<file path="src/rtl/lock_pkg.sv">
// Shared definitions for the door-lock feedback scheduler: FSM states,
// matrix/buzzer codes and LED bar patterns.
package lock_pkg;

    typedef enum logic [2:0] {
        IDLE,
        OK_SWEEP,
        CHG_HOLD,
        ERR,
        LOCKOUT
    } state_t;

    localparam logic [1:0] LS_IDLE  = 2'd0;
    localparam logic [1:0] LS_OPEN  = 2'd1;
    localparam logic [1:0] LS_SETUP = 2'd2;
    localparam logic [1:0] LS_ALARM = 2'd3;

    localparam logic [1:0] TONE_SILENT = 2'd0;
    localparam logic [1:0] TONE_OK     = 2'd1;
    localparam logic [1:0] TONE_ERR    = 2'd2;
    localparam logic [1:0] TONE_ALARM  = 2'd3;

    localparam logic [7:0] PAT_ALT  = 8'hAA;
    localparam logic [7:0] PAT_FULL = 8'hFF;

    // Sweep bar for step k: k low bits lit, dark for k==0 or k>8.
    function automatic logic [7:0] bar_fill(input logic [3:0] k);
        logic [8:0] m;
        m = (9'd1 << k) - 9'd1;
        return (k > 4'd8) ? 8'h00 : m[7:0];
    endfunction

endpackage

</file>
<file path="src/rtl/cycle_timer.sv">
// Loadable down-counter; done is high for the last cycle of a loaded interval,
// so a load of N followed by a transition on done occupies exactly N cycles.
module cycle_timer #(
    parameter int CNT_W = 32
) (
    input  logic             clk,
    input  logic             reset,
    input  logic             load,
    input  logic [CNT_W-1:0] value,
    output logic             done
);

    logic [CNT_W-1:0] cnt;

    always_ff @(posedge clk or negedge reset) begin
        if (!reset)          cnt <= '0;
        else if (load)       cnt <= value;
        else if (cnt != '0)  cnt <= cnt - 1'b1;
    end

    assign done = (cnt == CNT_W'(1));

endmodule

</file>
<file path="src/rtl/indicator_scheduler.sv">
// Arbitrates wrong-password / unlock / password-changed events and plays the
// matching LED, matrix, blink and buzzer sequence, including failure lockout.
module indicator_scheduler
    import lock_pkg::*;
#(
    parameter int STEP_CYCLES = 10240,
    parameter int CHG_CYCLES  = 51200,
    parameter int ERR_CYCLES  = 20480,
    parameter int LOCK_CYCLES = 204800,
    parameter int MAX_FAIL    = 3,
    parameter int CNT_W       = 32
) (
    input  logic       clk,
    input  logic       reset,
    input  logic       req_fail,
    input  logic       req_ok,
    input  logic       req_chg,
    output logic       ack_fail,
    output logic       ack_ok,
    output logic       ack_chg,
    output logic [7:0] LED,
    output logic       blink,
    output logic [1:0] led_state,
    output logic [1:0] tone,
    output logic       busy,
    output logic       locked,
    output logic [1:0] fail_cnt
);

    state_t           state, next_state;
    logic             grant_fail, grant_ok, grant_chg, entering;
    logic             dur_done, step_done, dur_load, step_load;
    logic [CNT_W-1:0] dur_value;
    logic [3:0]       step_q, step_d;
    logic [7:0]       led_d;
    logic             blink_d;
    logic [1:0]       ls_d, tone_d, fail_d;

    assign grant_fail = (state == IDLE) && req_fail;
    assign grant_ok   = (state == IDLE) && !req_fail && req_ok;
    assign grant_chg  = (state == IDLE) && !req_fail && !req_ok && req_chg;

    always_ff @(posedge clk or negedge reset) begin
        if (!reset) begin
            state     <= IDLE;
            step_q    <= '0;
            LED       <= '0;
            blink     <= 1'b0;
            led_state <= LS_IDLE;
            tone      <= TONE_SILENT;
            busy      <= 1'b0;
            locked    <= 1'b0;
            fail_cnt  <= '0;
            ack_fail  <= 1'b0;
            ack_ok    <= 1'b0;
            ack_chg   <= 1'b0;
        end else begin
            state     <= next_state;
            step_q    <= step_d;
            LED       <= led_d;
            blink     <= blink_d;
            led_state <= ls_d;
            tone      <= tone_d;
            busy      <= (next_state != IDLE);
            locked    <= (next_state == LOCKOUT);
            fail_cnt  <= fail_d;
            ack_fail  <= grant_fail;
            ack_ok    <= grant_ok;
            ack_chg   <= grant_chg;
        end
    end

    always_comb begin
        next_state = state;
        case (state)
            IDLE: begin
                if (grant_fail)     next_state = ERR;
                else if (grant_ok)  next_state = OK_SWEEP;
                else if (grant_chg) next_state = CHG_HOLD;
            end
            OK_SWEEP, CHG_HOLD, LOCKOUT: if (dur_done) next_state = IDLE;
            ERR: if (dur_done)
                next_state = (fail_cnt == 2'(MAX_FAIL)) ? LOCKOUT : IDLE;
            default: next_state = IDLE;
        endcase
    end

    // Every non-IDLE state reloads the duration timer on entry; the step timer
    // free-runs with auto-reload while sweeping or alternating.
    assign entering  = (next_state != state);
    assign dur_load  = entering && (next_state != IDLE);
    assign step_load = (entering && (next_state == OK_SWEEP || next_state == ERR)) ||
                       (step_done && (state == OK_SWEEP || state == ERR));

    always_comb begin
        dur_value = '0;
        case (next_state)
            OK_SWEEP: dur_value = CNT_W'(10 * STEP_CYCLES);
            CHG_HOLD: dur_value = CNT_W'(CHG_CYCLES);
            ERR:      dur_value = CNT_W'(ERR_CYCLES);
            LOCKOUT:  dur_value = CNT_W'(LOCK_CYCLES);
            default:  dur_value = '0;
        endcase
    end

    cycle_timer #(.CNT_W(CNT_W)) u_dur_timer (
        .clk   (clk),
        .reset (reset),
        .load  (dur_load),
        .value (dur_value),
        .done  (dur_done)
    );

    cycle_timer #(.CNT_W(CNT_W)) u_step_timer (
        .clk   (clk),
        .reset (reset),
        .load  (step_load),
        .value (CNT_W'(STEP_CYCLES)),
        .done  (step_done)
    );

    always_comb begin
        led_d   = '0;
        blink_d = 1'b0;
        ls_d    = LS_IDLE;
        tone_d  = TONE_SILENT;
        step_d  = step_q;
        case (next_state)
            OK_SWEEP: begin
                blink_d = 1'b1;
                ls_d    = LS_OPEN;
                tone_d  = TONE_OK;
                if (entering) begin
                    step_d = '0;
                    led_d  = '0;
                end else if (step_done) begin
                    step_d = step_q + 4'd1;
                    led_d  = bar_fill(step_d);
                end else begin
                    led_d  = LED;
                end
            end
            CHG_HOLD: begin
                blink_d = 1'b1;
                ls_d    = LS_SETUP;
                tone_d  = TONE_OK;
            end
            ERR: begin
                ls_d   = LS_ALARM;
                tone_d = TONE_ERR;
                if (entering)       led_d = PAT_ALT;
                else if (step_done) led_d = ~LED;
                else                led_d = LED;
            end
            LOCKOUT: begin
                blink_d = 1'b1;
                ls_d    = LS_ALARM;
                tone_d  = TONE_ALARM;
                led_d   = PAT_FULL;
            end
            default: ;
        endcase
    end

    always_comb begin
        fail_d = fail_cnt;
        if (grant_ok)
            fail_d = '0;
        else if (grant_fail && fail_cnt != 2'(MAX_FAIL))
            fail_d = fail_cnt + 2'd1;
        else if (state == LOCKOUT && dur_done)
            fail_d = '0;
    end

endmodule

</file>
<file path="config.mk">
export PLATFORM = ihp-sg13g2
export DESIGN_NAME = indicator_scheduler
export DESIGN_NICKNAME = d
export VERILOG_FILES = /design/src/rtl/lock_pkg.sv /design/src/rtl/cycle_timer.sv /design/src/rtl/indicator_scheduler.sv
export SDC_FILE = /design/constraint.sdc
export NUM_CORES = 1
export LEC_CHECK = 0
export BUFFER_PORTS_ARGS = -buffer_cell sg13g2_buf_2
export CORE_ASPECT_RATIO = 1.1
export CORE_UTILIZATION = 47
export DETAILED_ROUTE_END_ITERATION = 12
export PLACE_DENSITY = 0.63
export SYNTH_ARGS = -nofsm -noshare
export SYNTH_HDL_FRONTEND = slang
export SYNTH_SLANG_ARGS = --single-unit
</file>
<file path="constraint.sdc">
create_clock -name clk -period 2.5 [get_ports clk]
set_input_delay 0.25 -clock clk [delete_from_list [all_inputs] [get_ports clk]]
set_output_delay 0.25 -clock clk [all_outputs]
set_load 0.03 [all_outputs]
</file>
After elaboration in Yosys (flattened, before gate mapping)
Cells that the tools add are included.
{ "totals": {"input_bits": 5, "regBits": 91, "mem_bits_ro": 0, "latch_bits": 0, "memories": 0, "wordCells": 92, "mem_bits_rw": 0} }
{ "classes": {"div_mod_pow": 0, "eq_ne": 15, "n_mul": 0, "shifts": 1, "n_bitwise": 1, "reduce_logical": 29, "n_addsub": 5, "order_cmp": 1, "mux": 26} }
{ "op_table": {"columns": ["op", "n"], "rows": [
  ["32-bit 2-to-1 mux", 4],
  ["18-bit case mux with 4 select lines", 1],
  ["32-bit by 1-bit == test with 1-bit output, second input constant", 2],
  ["32-bit nonzero test", 2],
  ["32-bit by 1-bit subtractor with 32-bit output, second input constant", 2],
  ["8-bit 2-to-1 mux", 5],
  ["8-bit case mux with 3 select lines", 1],
  ["3-bit 2-to-1 mux", 6],
  ["3-bit by 2-bit == test with 1-bit output, second input constant", 4],
  ["2-bit case mux with 3 select lines", 2],
  ["1-bit logical AND", 10],
  ["3-bit case mux with 3 select lines", 1],
  ["4-bit 2-to-1 mux", 2],
  ["8-bit inverter", 1],
  ["1-bit by 4-bit left shift with 8-bit output, first input constant", 1],
  ["8-bit by 1-bit subtractor with 8-bit output, second input constant", 1],
  ["3-bit by 1-bit == test with 1-bit output, second input constant", 2],
  ["3-bit == test, second input constant", 2],
  ["2-bit 2-to-1 mux", 3],
  ["3-bit inequality test, second input constant", 2],
  ["2-bit nonzero test", 3],
  ["3-bit nonzero test", 2],
  ["3-bit OR reduction", 2],
  ["4-bit by 1-bit adder with 4-bit output, second input constant", 1],
  ["other kinds (11)", 16]
]} }

Depth between registers and ports, before layout
Gate-level depths: netlist (run 1).
{ "depth": {"ltp_word": 13, "ltp_mapped": 10, "mapped_depth_nobuf": 8} }

Hierarchy
Synthesis (run 1) repeated with hierarchy kept, for this count alone.
{ "hier_totals": {"cells_unflattened": 565, "area_unflattened_um2": 9015.2} }
{ "modules_own_cells": {"columns": ["module", "area_each_um2", "seq_area_each_um2", "instances", "cells_per_inst"], "rows": [
  ["cycle_timer", 3302.1, 1567.6, 2, 205],
  ["indicator_scheduler", 2411.0, 1224.7, 1, 155]
]} }

Worst setup path before layout (run 1)
No wires, ideal clock.
{ "synth_timing": {"path_kind": "register to register", "from": "reg u_dur_timer.cnt[20]", "to": "reg step_q[1]", "stages_incl_launch_ff": 10, "setup_ps": 118, "path_slack_ps": 974, "arrival_time_ps": 1408, "path_buffers": 2, "required_ps": 2382, "path_cell_list": "dfrbpq_1 -> nor4_2 -> nand4_1 -> buf_4 -> or4_1 -> buf_4 -> a22oi_1 -> or2_2 -> nand3_1 -> mux2_1"} }
{ "synth_via": {"elab_chain_cells": 6, "elab_cells_between_ends": 9, "cone_classes": "eq/ne: 3; mux: 4; reduce/logical: 2"} }
{ "synth_lines": {"columns": ["element", "line_no", "source"], "rows": [
  ["from (decl)", "cycle_timer.sv:13", "logic [CNT_W-1:0] cnt;"],
  ["from (signal assigned)", "cycle_timer.sv:17", "else if (load) cnt <= value;"],
  ["from (signal assigned)", "cycle_timer.sv:18", "else if (cnt != '0) cnt <= cnt - 1'b1;"],
  ["32-bit by 1-bit == test with 1-bit output *", "cycle_timer.sv:21", "assign done = (cnt == CNT_W'(1));"],
  ["3-bit 2-to-1 mux, on equally long branches", "indicator_scheduler.sv:82, indicator_scheduler.sv:81", null],
  ["3-bit case mux with 3 select lines *", "indicator_scheduler.sv:75", "case (state)"],
  ["3-bit inequality test", "indicator_scheduler.sv:90", "assign entering = (next_state != state);"],
  ["2-bit nonzero test (no source line)", null, null],
  ["2-bit AND reduction (no source line)", null, null],
  ["to (signal assigned)", "indicator_scheduler.sv:59", "step_q <= step_d;"],
  ["to (decl)", "indicator_scheduler.sv:34", "logic [3:0] step_q, step_d;"]
]} }
Every way passes the cells marked *; elsewhere a longest branch is shown, timed or not.
A chain may end at the register's enable or synchronous reset.

Final worst setup path (run 1)
{ "layout_timing": {"from": "reg u_dur_timer.cnt[20]", "to": "reg step_q[3]"} }
Same word-level chain as after synthesis.

==> results of run 1 <==
==> Yosys cell counts (4+ instances only) <==
cell type   n
nand4_1     7
buf_2      14
nand2_1    21
or4_1       8
a21oi_1    37
buf_1      12
nand3b_1    4
a21o_1      5
or2_1      17
nor4_2      7
or3_1       9
a22oi_1    10
xnor2_1    14
nor2b_1    10
inv_1      25
nor3_1     21
xor2_1     20
o21ai_1    37
nand2b_1   10
nor2_1     59
buf_4       4
dfrbpq_1   89
nand3_1    10
nor4_1     13
and2_1     10
mux2_1      7
==> state kept, by name (all words and copies together) (netlist names), 2 cells and up <==
register and count:
LED 8, fail_cnt 2, led_state 2, state 2, step_q 4, u_dur_timer.cnt 32
u_step_timer.cnt 32
==> power breakdown <==
part	switching, mW	internal (mW)
Clock	0.361	0.492
Combinational	0.0217	0.00598
Sequential	0	1.80
==> through the flow <==
stage	setup WS, ns	instances	cell area [µm²]	hold WS [ns]	power [mW]
after detailed placement	0.545	509	8420	0.286	1.85
after global routing	0.295	533	8850	0.0621	2.76
after floorplan	0.974	487	8270	0.266	1.82
after CTS	0.528	533	8850	0.0779	2.70
final	0.501	533	8850	0.0872	2.68
after global placement	0.567	509	8420	0.286	1.85
==> cell usage in the layout (no fill, tap or decap), types with 8 or more instances in the layout <==
cell	count
a21oi_1	37
a22oi_1	10
and2_1	10
buf_1	28
buf_2	24
buf_8	16
dfrbpq_1	89
inv_1	32
nand2_1	21
nand2b_1	10
nand3_1	10
nor2_1	59
nor2b_1	10
nor3_1	21
nor4_1	13
o21ai_1	37
or2_1	17
or3_1	9
or4_1	8
xnor2_1	14
xor2_1	20
==> final timing paths <==
check / startpoint / endpoint / slack, ns / depth (start not counted)
min in group asynchronous: reset / u_step_timer.cnt[26] / 0.15 / 1
worst min-delay path: req_chg / ack_chg / 0.09 / 2
worst min register to register: u_step_timer.cnt[31] / u_step_timer.cnt[31] / 0.30 / 2
worst max-delay path: u_dur_timer.cnt[20] / step_q[3] / 0.50 / 7
max in group asynchronous: reset / LED[5] / 1.58 / 4
worst max register to register: u_dur_timer.cnt[20] / step_q[3] / 0.50 / 7
==> area by class of cell <==
class	count	share of cell area [%]
Multi-Input combinational cell	343	39.6
Clock buffer	17	4.43
Clock inverter	7	0.431
Sequential cell	89	49.3
Inverter	25	1.54
Timing Repair Buffer	52	4.76
==> per-layer routing <==
| layer | global-route usage, % | routed length (µm) | part of all wire, % |
|---|---|---|---|
| Metal5 | 0 | 0 | 0 |
| Metal4 | 0 | 157 | 1.3 |
| Metal3 | 10.3 | 5490 | 44 |
| Metal2 | 15.4 | 6710 | 54 |
==> critical path, stage by stage, from the launching register on <==
cell and delay [ns]:
dfrbpq_1 0.22, nor4_2 0.22, nand4_1 0.32, or2_1 0.22
o21ai_1 0.36, and2_1 0.25, nand3_1 0.14, mux2_1 0.16
==> cell families after synthesis <==
family                 after synthesis
AO/OA/AOI/OAI                       90
buffers and inverters               55
AND/OR/NAND/NOR                    212
multiplexers                         7
flip-flops                          89
XOR/XNOR                            34
==> impl_metrics.csv, run 1 <==
group,metric,value,unit
cells_and_area,fillers,945,
die,taps,0,
cells_and_area,register_area,4360,µm²
cts,clk_pin_slew_worst_paths,0.04,ns
route,viasPerCell,6.34,
placed_design,dp_hpwl,9270,µm
grt,track_usage,6.27,%
die,core_area,17100,µm²
route,wire_per_inst,23.2,µm
cts,numCtsBuffers,17,
synth,synth_compound_area_share,10.4,%
cells_and_area,nets,533,
cells_and_area,final_util,51.7,%
worst_setup_path,end_kind,"register",
timing,fmax,500,MHz
worst_setup_path,worstSetupStartpointType,"register",
die,pin_count,25,
min_path,hold_class,"in -> reg",
route,drt_iter0_drc,169,
synth,synth_largest_area_cell,"dfrbpq_1",
cts,tritoncts,"built",
synth,synth-warning-count,1,
synth,synth-simple-area-share,24.5,%
cts,cts_setup_buffers,0,
timing,relSlewSlack,83.3,%
timing,rsz0062_at_grt,"no",
die,initial_core_util,48.3,%
synth,synth_xor_area_share,5.97,%
synth,synth_cell_types,31,
route,route.detailed.drc,0,
cells_and_area,drive_gt1_share,9.76,%
pwr,p_leak,565,nW
grt,grt.overflow.total,0,
timing,fin_crit_sh,79.9,%
worst_setup_path,worstPathRequired,2.73,ns
synth,synth_top_area_share,52.7,%
worst_setup_path,path_max_fanout,7,
synth,synth_seq_cells,89,
die,rows,36,
timing,setup_violations,0,
synth,seq_area_frac_synth,52.7,%
synth,synthMuxAreaShare,1.54,%
run,maxCapViolCount,0,
synth,synth.net_count,492,
cts,cts.sink_count,89,
cts,root_buffer,"buf_4",
cts,post_cts_resize_count,0,
run_status,violations,"fanout limit",
placed_design,io_buffer_count,24,
synth,synth_cells,487,
die,dieArea,28100,µm²
cts,ctsHoldBuffers,0,
pwr,ir_drop,4.39,mV
route,first_pass_iters,4,
timing,tightestPinTransition,0.419,ns
timing,final.setup_skew,0.00577,ns
timing,setup_tns,0,ns
timing,drv_slew,0,
cells_and_area,area_growth,7.00,%
run_status,status,"complete, but fails checks",
grt,antenna_found_initial,0,
route,totalWireLength,12400,µm
cts,clk_latency,0.35,ns
synth,synthFlopType,"dfrbpq_1",
timing,hold_viol_final,0,
cells_and_area,antenna_cells,0,
synth,avgSynthCellArea,17.0,µm²
cts,clockBufferDepth,2,
synth,synth_comb_area_leader,"simple AND/OR/NAND/NOR gates",
die,die_h,174,µm
worst_setup_path,arrival,2.23,ns
grt,first_global_vias,3470,
die,die_w,161,µm
cells_and_area,multi_input_area,3500,µm²
worst_setup_path,timing_worst_setup_path_type,"reg -> reg",
grt,grt_max_degree,17,
grt,grt_pass1_wl,20600,µm
pwr,p_per_area,303,nW/µm²
timing,drv_fanout,1,
synth,syn_area,8270,µm²
synth,synth_area_leaders,"dfrbpq_1 (53%), nor2_1 (5.2%), a21oi_1 (4.1%), o21ai_1 (4.1%), xor2_1 (3.5%)",
placed_design,place_congestion,0.447,
route,ant_nets,0,
cts,cts_max_level,4,
route,vias,3381,
timing,period_minus_slack,2.00,ns
No activity file was read; power rests on OpenSTA's default activity.
==> run 2: changes to the inputs <==
--- a/config.mk
+++ b/config.mk
@@ -9,7 +9,7 @@
 export CORE_ASPECT_RATIO = 1.1
 export CORE_UTILIZATION = 47
 export DETAILED_ROUTE_END_ITERATION = 12
-export PLACE_DENSITY = 0.63
+export PLACE_DENSITY = 0.66
 export SYNTH_ARGS = -nofsm -noshare
 export SYNTH_HDL_FRONTEND = slang
 export SYNTH_SLANG_ARGS = --single-unit
==> constraint.sdc (replaced) <==
create_clock -name clk -period 1.7 [get_ports clk]
set_input_delay 0.17 -clock clk [delete_from_list [all_inputs] [get_ports clk]]
set_output_delay 0.17 -clock clk [all_outputs]
set_load 0.03 [all_outputs]
==> run 2 against run 1 <==
Against the previous run:
- the flow still finishes with violations (fanout limit)
- clock power rose by 45%
- critical path type unchanged
- first-iteration DRC count grew 18%
- cell count grew 9.4%
- worst hold slack improved by 0.028 ns
- flip-flop and latch count stayed put
- die area unchanged
- highest routed layer unchanged
- clock skew up 0.0087 ns
- global-route usage grew 0.16 points
==> impl_metrics.csv, run 2 (synthesis gave the netlist of run 1 again) <==
group,metric,value,unit
route,first_pass_iters,4,
cts,tritoncts,"built",
min_path,hold_start,"req_ok",
cells_and_area,layout_commonest_cell,"dfrbpq_1",
placed_design,io_buffer_count,24,
timing,tightestPinTransition,0.259,ns
cts,numCtsBuffers,17,
cells_and_area,most-common-layout-cells,"dfrbpq_1 (85), buf_1 (60), nor2_1 (59), o21ai_1 (37), a21oi_1 (36)",
pwr,ir_drop,13.7,mV
grt,first_global_vias,3560,
worst_setup_path,cpPeakStageDelay,0.19,ns
cts,clockBufferDepth,2,
worst_setup_path,path_buf_inv,3,
grt,grt.overflow.total,0,
cells_and_area,top_regs,"u_dur_timer.cnt x32, u_step_timer.cnt x32, LED x8",
placed_design,dp_hpwl,9780,µm
pwr,p_leak,535,nW
pwr,p_per_area,418,nW/µm²
timing,hold_viol_final,0,
min_path,hold_class,"in -> reg",
cells_and_area,final_util,55.1,%
timing,setup_violations,0,
route,vias,3596,
timing,drv_fanout,1,
route,viasPerCell,6.17,
timing,relSlewSlack,89.7,%
cells_and_area,area_growth,14.0,%
die,taps,0,
grt,grt_pass1_wl,21400,µm
cells_and_area,fillers,925,
route,ant_nets,0,
timing,fin_crit_sh,95.2,%
run_status,violations,"fanout limit",
worst_setup_path,cp_slowest_cell,"dfrbpq_2",
worst_setup_path,worstSetupStartpointType,"register",
route,route.detailed.drc,0,
grt,track_usage,6.43,%
worst_setup_path,path_delay_family,"simple AND/OR/NAND/NOR gates",
die,die_h,174,µm
die,rows,36,
timing,drv_slew,0,
worst_setup_path,timing_worst_setup_path_type,"reg -> reg",
worst_setup_path,arrival,1.83,ns
die,initial_core_util,48.3,%
cells_and_area,antenna_cells,0,
worst_setup_path,crit_start,"u_dur_timer.cnt[10]",
grt,antenna_found_initial,0,
timing,layout_setup_ws,0.0811,ns
route,drt_iter0_drc,200,
die,pin_count,25,
die,dieArea,28100,µm²
cts,cts_max_level,4,
cts,clk_pin_slew_worst_paths,0.03,ns
timing,rsz0062_at_grt,"yes",
cts,root_buffer,"buf_4",
run_status,status,"complete, but fails checks",
worst_setup_path,path_max_fanout,4,
cells_and_area,drive_gt1_share,14.1,%
die,die_w,161,µm
timing,period_minus_slack,1.62,ns
worst_setup_path,end_kind,"register",
cts,cts.sink_count,89,
worst_setup_path,worstPathRequired,1.91,ns
timing,fmax,618,MHz
cts,clk_latency,0.34,ns
placed_design,place_congestion,0.451,
timing,final.setup_skew,0.0145,ns
route,wire_per_inst,22.1,µm
worst_setup_path,r2r-start,"u_dur_timer.cnt[10]",
route,totalWireLength,12900,µm
run,maxCapViolCount,0,
die,core_area,17100,µm²
worst_setup_path,cp_cell_sequence,"nor4_2 > nand4_1 > buf_2 > buf_1 > or2_1 > o21ai_1 > buf_2 > mux2_1 > a21o_1 > o21ai_1",
grt,grt_max_degree,17,
cells_and_area,nets,583,
placed_design,dp_slack,-0.0104,ns
## run 2: cell types whose count changed in the layout (fill, tap and decap cells not counted), sizes merged
cell / change
dlygate4sd3: +2
buf: +48
## run 2: metrics by stage
stage               hold slack [ns]  instances  power [mW]  cell area (µm²)  TNS [ns]
floorplan                     0.266        487        2.68             8270         0
finish                        0.115        583        3.94             9420         0
detailed placement            0.295        537        2.72             8710   -0.0458
global route                 0.0915        583        4.07             9420    -0.591
global placement              0.282        537        2.72             8710         0
CTS                         0.00385        564        3.97             9170         0
## run 2: power breakdown
| group | switching [mW] | internal, mW | total (mW) |
|---|---|---|---|
| Combinational | 0.0325 | 0.0132 | 0.0458 |
| Clock | 0.519 | 0.722 | 1.24 |
| Sequential | 0 | 2.65 | 2.65 |
| Total | 0.551 | 3.39 | 3.94 |
## run 2: timing repair
action	CTS	global route
resized for setup	0	21
setup buffers	3	17
hold buffers	0	2
pin swaps	2	25
setup endpoints to repair	14	72
cloned	0	0
endpoints found under the hold margin	0	2
## run 2: final timing paths
check	depth (start not counted)	slack, ns	endpoint
max	10	0.08	LED[0]
min	3	0.12	ack_chg
max reg2reg	10	0.08	LED[0]
min reg2reg	2	0.30	u_step_timer.cnt[31]
max in group asynchronous	3	1.15	u_dur_timer.cnt[23]
min in group asynchronous	2	0.21	u_dur_timer.cnt[6]
## run 2: cell type report
cell class / instances / area (µm²) / area share [%]
inverter: 25 / 136 / 1.44
sequential: 89 / 4370 / 46.3
clock inverter: 7 / 38.1 / 0.404
clock buffer: 17 / 392 / 4.16
multi-input combinational: 343 / 3560 / 37.8
timing repair buffer: 102 / 933 / 9.90
## run 2: routing by layer
layer / routed length (µm) / vias to the layer above / share of wire [%] / global-route usage (%)
Metal5: 0 / - / 0 / 0
Metal4: 396 / 0 / 3.1 / 0
Metal3: 5470 / 69 / 42 / 9.98
Metal2: 7040 / 1597 / 55 / 16.4
Metal1: - / 1930 / - / -
## run 2: tightest hold or removal path: stages
cell	delay, ns
buf_2	0.07
nor2_1	0.07
and3_1	0.10
==> run 3: changes to the inputs <==
--- a/config.mk
+++ b/config.mk
@@ -9,7 +9,7 @@
 export CORE_ASPECT_RATIO = 1.1
 export CORE_UTILIZATION = 47
 export DETAILED_ROUTE_END_ITERATION = 12
-export PLACE_DENSITY = 0.66
+export PLACE_DENSITY = 0.63
 export SYNTH_ARGS = -nofsm -noshare
 export SYNTH_HDL_FRONTEND = slang
 export SYNTH_SLANG_ARGS = --single-unit
==> constraint.sdc (replaced) <==
create_clock -name clk -period 1.79 [get_ports clk]
set_input_delay 0.179 -clock clk [delete_from_list [all_inputs] [get_ports clk]]
set_output_delay 0.179 -clock clk [all_outputs]
set_load 0.03 [all_outputs]
==> run 3 against run 2 <==
Against the previous run:
- highest routed layer unchanged
- core utilization decreased by 1.3 points
- largest power group unchanged
- largest cell class unchanged
- flip-flop and latch count unchanged
- the flow still finishes with violations (fanout limit)
- worst hold slack got worse by 0.053 ns
- critical path type unchanged
==> impl_metrics.csv, run 3 (synthesis gave the netlist of run 1 again) <==
group,metric,value,unit
cells_and_area,most-common-layout-cells,"dfrbpq_1 (89), buf_1 (62), nor2_1 (59), o21ai_1 (37), a21oi_1 (37)",
die,die_h,174,µm
worst_setup_path,crit_top_cell,"buf_1",
cells_and_area,nets,573,
min_path,hold_start,"req_fail",
placed_design,io_buffer_count,24,
run_status,status,"complete, but fails checks",
grt,antenna_found_initial,0,
route,wl_metal3,5520,µm
grt,first_global_vias,3463,
timing,hold_viol_final,0,
run_status,violations,"fanout limit",
route,first_pass_iters,4,
pwr,p_leak,537,nW
worst_setup_path,path_max_fanout,3,
cells_and_area,fillers,968,
worst_setup_path,r2r_slack,0.09,ns
run,maxCapViolCount,0,
route,totalWireLength,12900,µm
worst_setup_path,cp_slowest_cell,"nor4_2",
placed_design,placedCellCount,538,
cells_and_area,register_area,4360,µm²
die,rows,36,
cts,clockBufferDepth,2,
worst_setup_path,worstSetupStartpointType,"register",
placed_design,place_congestion,0.443,
timing,hold_ws,0.0624,ns
cells_and_area,antenna_cells,0,
route,drt-metal2-wl,7090,µm
grt,grt_max_degree,17,
worst_setup_path,worstPathRequired,1.99,ns
cts,root_buffer,"buf_4",
die,core_area,17100,µm²
timing,period_minus_slack,1.70,ns
timing,fin_crit_sh,95.2,%
cts,cts_max_level,4,
placed_design,place_area,8650,µm²
die,dieArea,28100,µm²
die,taps,0,
cells_and_area,fin_area,9210,µm²
timing,drv_slew,0,
die,die_w,161,µm
route,wire_per_inst,22.5,µm
timing,setup_tns,0,ns
cts,clk_latency,0.34,ns
worst_setup_path,worstReg2RegEnd,"u_dur_timer.cnt[17]",
worst_setup_path,r2r-start,"u_dur_timer.cnt[23]",
timing,tightestPinTransition,0.264,ns
worst_setup_path,cpPeakStageDelay,0.24,ns
cells_and_area,multi_input_area,3530,µm²
route,viasPerCell,6.09,
timing,relSlewSlack,89.5,%
cts,tritoncts,"built",
route,dr_wl_metal4,271,µm
cells_and_area,area_growth,11.3,%
timing,fmax,587,MHz
worst_setup_path,r2r_cells,13,
worst_setup_path,cp_cell_sequence,"nor4_2 > buf_1 > nand3_1 > nor4_2 > buf_1 > buf_1 > buf_1 > buf_1 > buf_1 > buf_1 > buf_1 > nand2_1 > o21ai_1",
cells_and_area,fin_cells,573,
placed_design,dp_hpwl,9710,µm
timing,final.setup_skew,0.0106,ns
min_path,worstHoldEndpoint,"ack_fail",
cells_and_area,layout_commonest_cell,"dfrbpq_1",
route,ant_nets,0,
route,vias,3492,
worst_setup_path,end_kind,"register",
min_path,hold_class,"in -> reg",
worst_setup_path,timing_worst_setup_path_type,"reg -> reg",
cts,clk_pin_slew_worst_paths,0.03,ns
route,drt_iter0_drc,118,
cts,numCtsBuffers,17,
cts,cts.sink_count,89,
die,pin_count,25,
die,initial_core_util,48.3,%
cells_and_area,drive_gt1_share,10.5,%
min_path,whs_path_depth,2,
pwr,p_per_area,407,nW/µm²
worst_setup_path,arrival,1.91,ns
pwr,ir_drop,7.73,mV
timing,setup_violations,0,
cells_and_area,top_regs,"u_dur_timer.cnt x32, u_step_timer.cnt x32, LED x8",
timing,drv_fanout,1,
grt,grt.overflow.total,0,
grt,track_usage,6.30,%
grt,grt_pass1_wl,21000,µm
route,route.detailed.drc,0,
-- run 3: changes by cell type in the layout (fill, tap and decap cells not counted), moves of 2 or more --
| cell | before | now |
|---|---|---|
| buf_1 | 60 | 62 |
| or2_1 | 15 | 17 |
| or2_2 | 3 | 1 |
| dfrbpq_2 | 4 | 0 |
| dfrbpq_1 | 85 | 89 |
| buf_2 | 33 | 27 |
| buf_8 | 23 | 17 |
-- run 3: through the flow --
stage / util, % / total power [mW] / setup WS (ns)
6_report: 53.8 / 3.75 / 0.0855
4_1_cts: 53.1 / 3.78 / 0.0337
3_3_place_gp: 50.5 / 2.58 / 0.101
2_1_floorplan: - / 2.55 / 0.264
5_1_grt: 53.8 / 3.87 / -0.0186
3_5_place_dp: 50.5 / 2.58 / 0.0772
-- run 3: critical path, delay by kind of cell, from the launching register on --
| kind | cells | cell delay, ns |
|---|---|---|
| buf+inv | 8 | 0.64 |
| flops | 1 | 0.20 |
| simple gates | 4 | 0.67 |
| compound gates | 1 | 0.06 |
-- run 3: how the worst max path moves through the flow --
stage | from | to | slack (ns) | depth (start not counted)
2_1_floorplan | u_dur_timer.cnt[20] | step_q[1] | 0.26 | 9
3_3_place_gp | u_step_timer.cnt[20] | u_step_timer.cnt[11] | 0.10 | 7
3_5_place_dp | u_dur_timer.cnt[20] | LED[3] | 0.08 | 8
4_1_cts | u_dur_timer.cnt[13] | LED[3] | 0.03 | 7
5_1_grt | u_dur_timer.cnt[23] | u_dur_timer.cnt[17] | -0.02 | 13
6_report | u_dur_timer.cnt[23] | u_dur_timer.cnt[17] | 0.09 | 13
-- run 3: final cells by class --
class                      instances  area share, %
multi-input combinational        343           38.4
inverter                          25           1.48
clock buffer                      17           4.26
timing repair buffer              92           8.14
clock inverter                     7          0.414
sequential                        89           47.4
-- run 3: what timing repair did --
action | in CTS | in global routing
hold buffers | 0 | 1
setup buffers | 0 | 10
hold endpoints to repair | 0 | 1
resized for setup | 0 | 4
setup endpoints to repair | 0 | 44
-- run 3: power by group --
group	internal [mW]	switching (mW)
registers	2.52	0
logic	0.0101	0.0303
clock network	0.686	0.505
total	3.21	0.535
-- run 3: per-layer routing --
metal   vias to the layer above  part of all wire, %  GRT usage [%]
Metal1                     1912                    -              -
Metal2                     1527                   55           15.7
Metal3                       53                   43           10.1
Metal4                        0                  2.1              0
Metal5                        -                    0              0
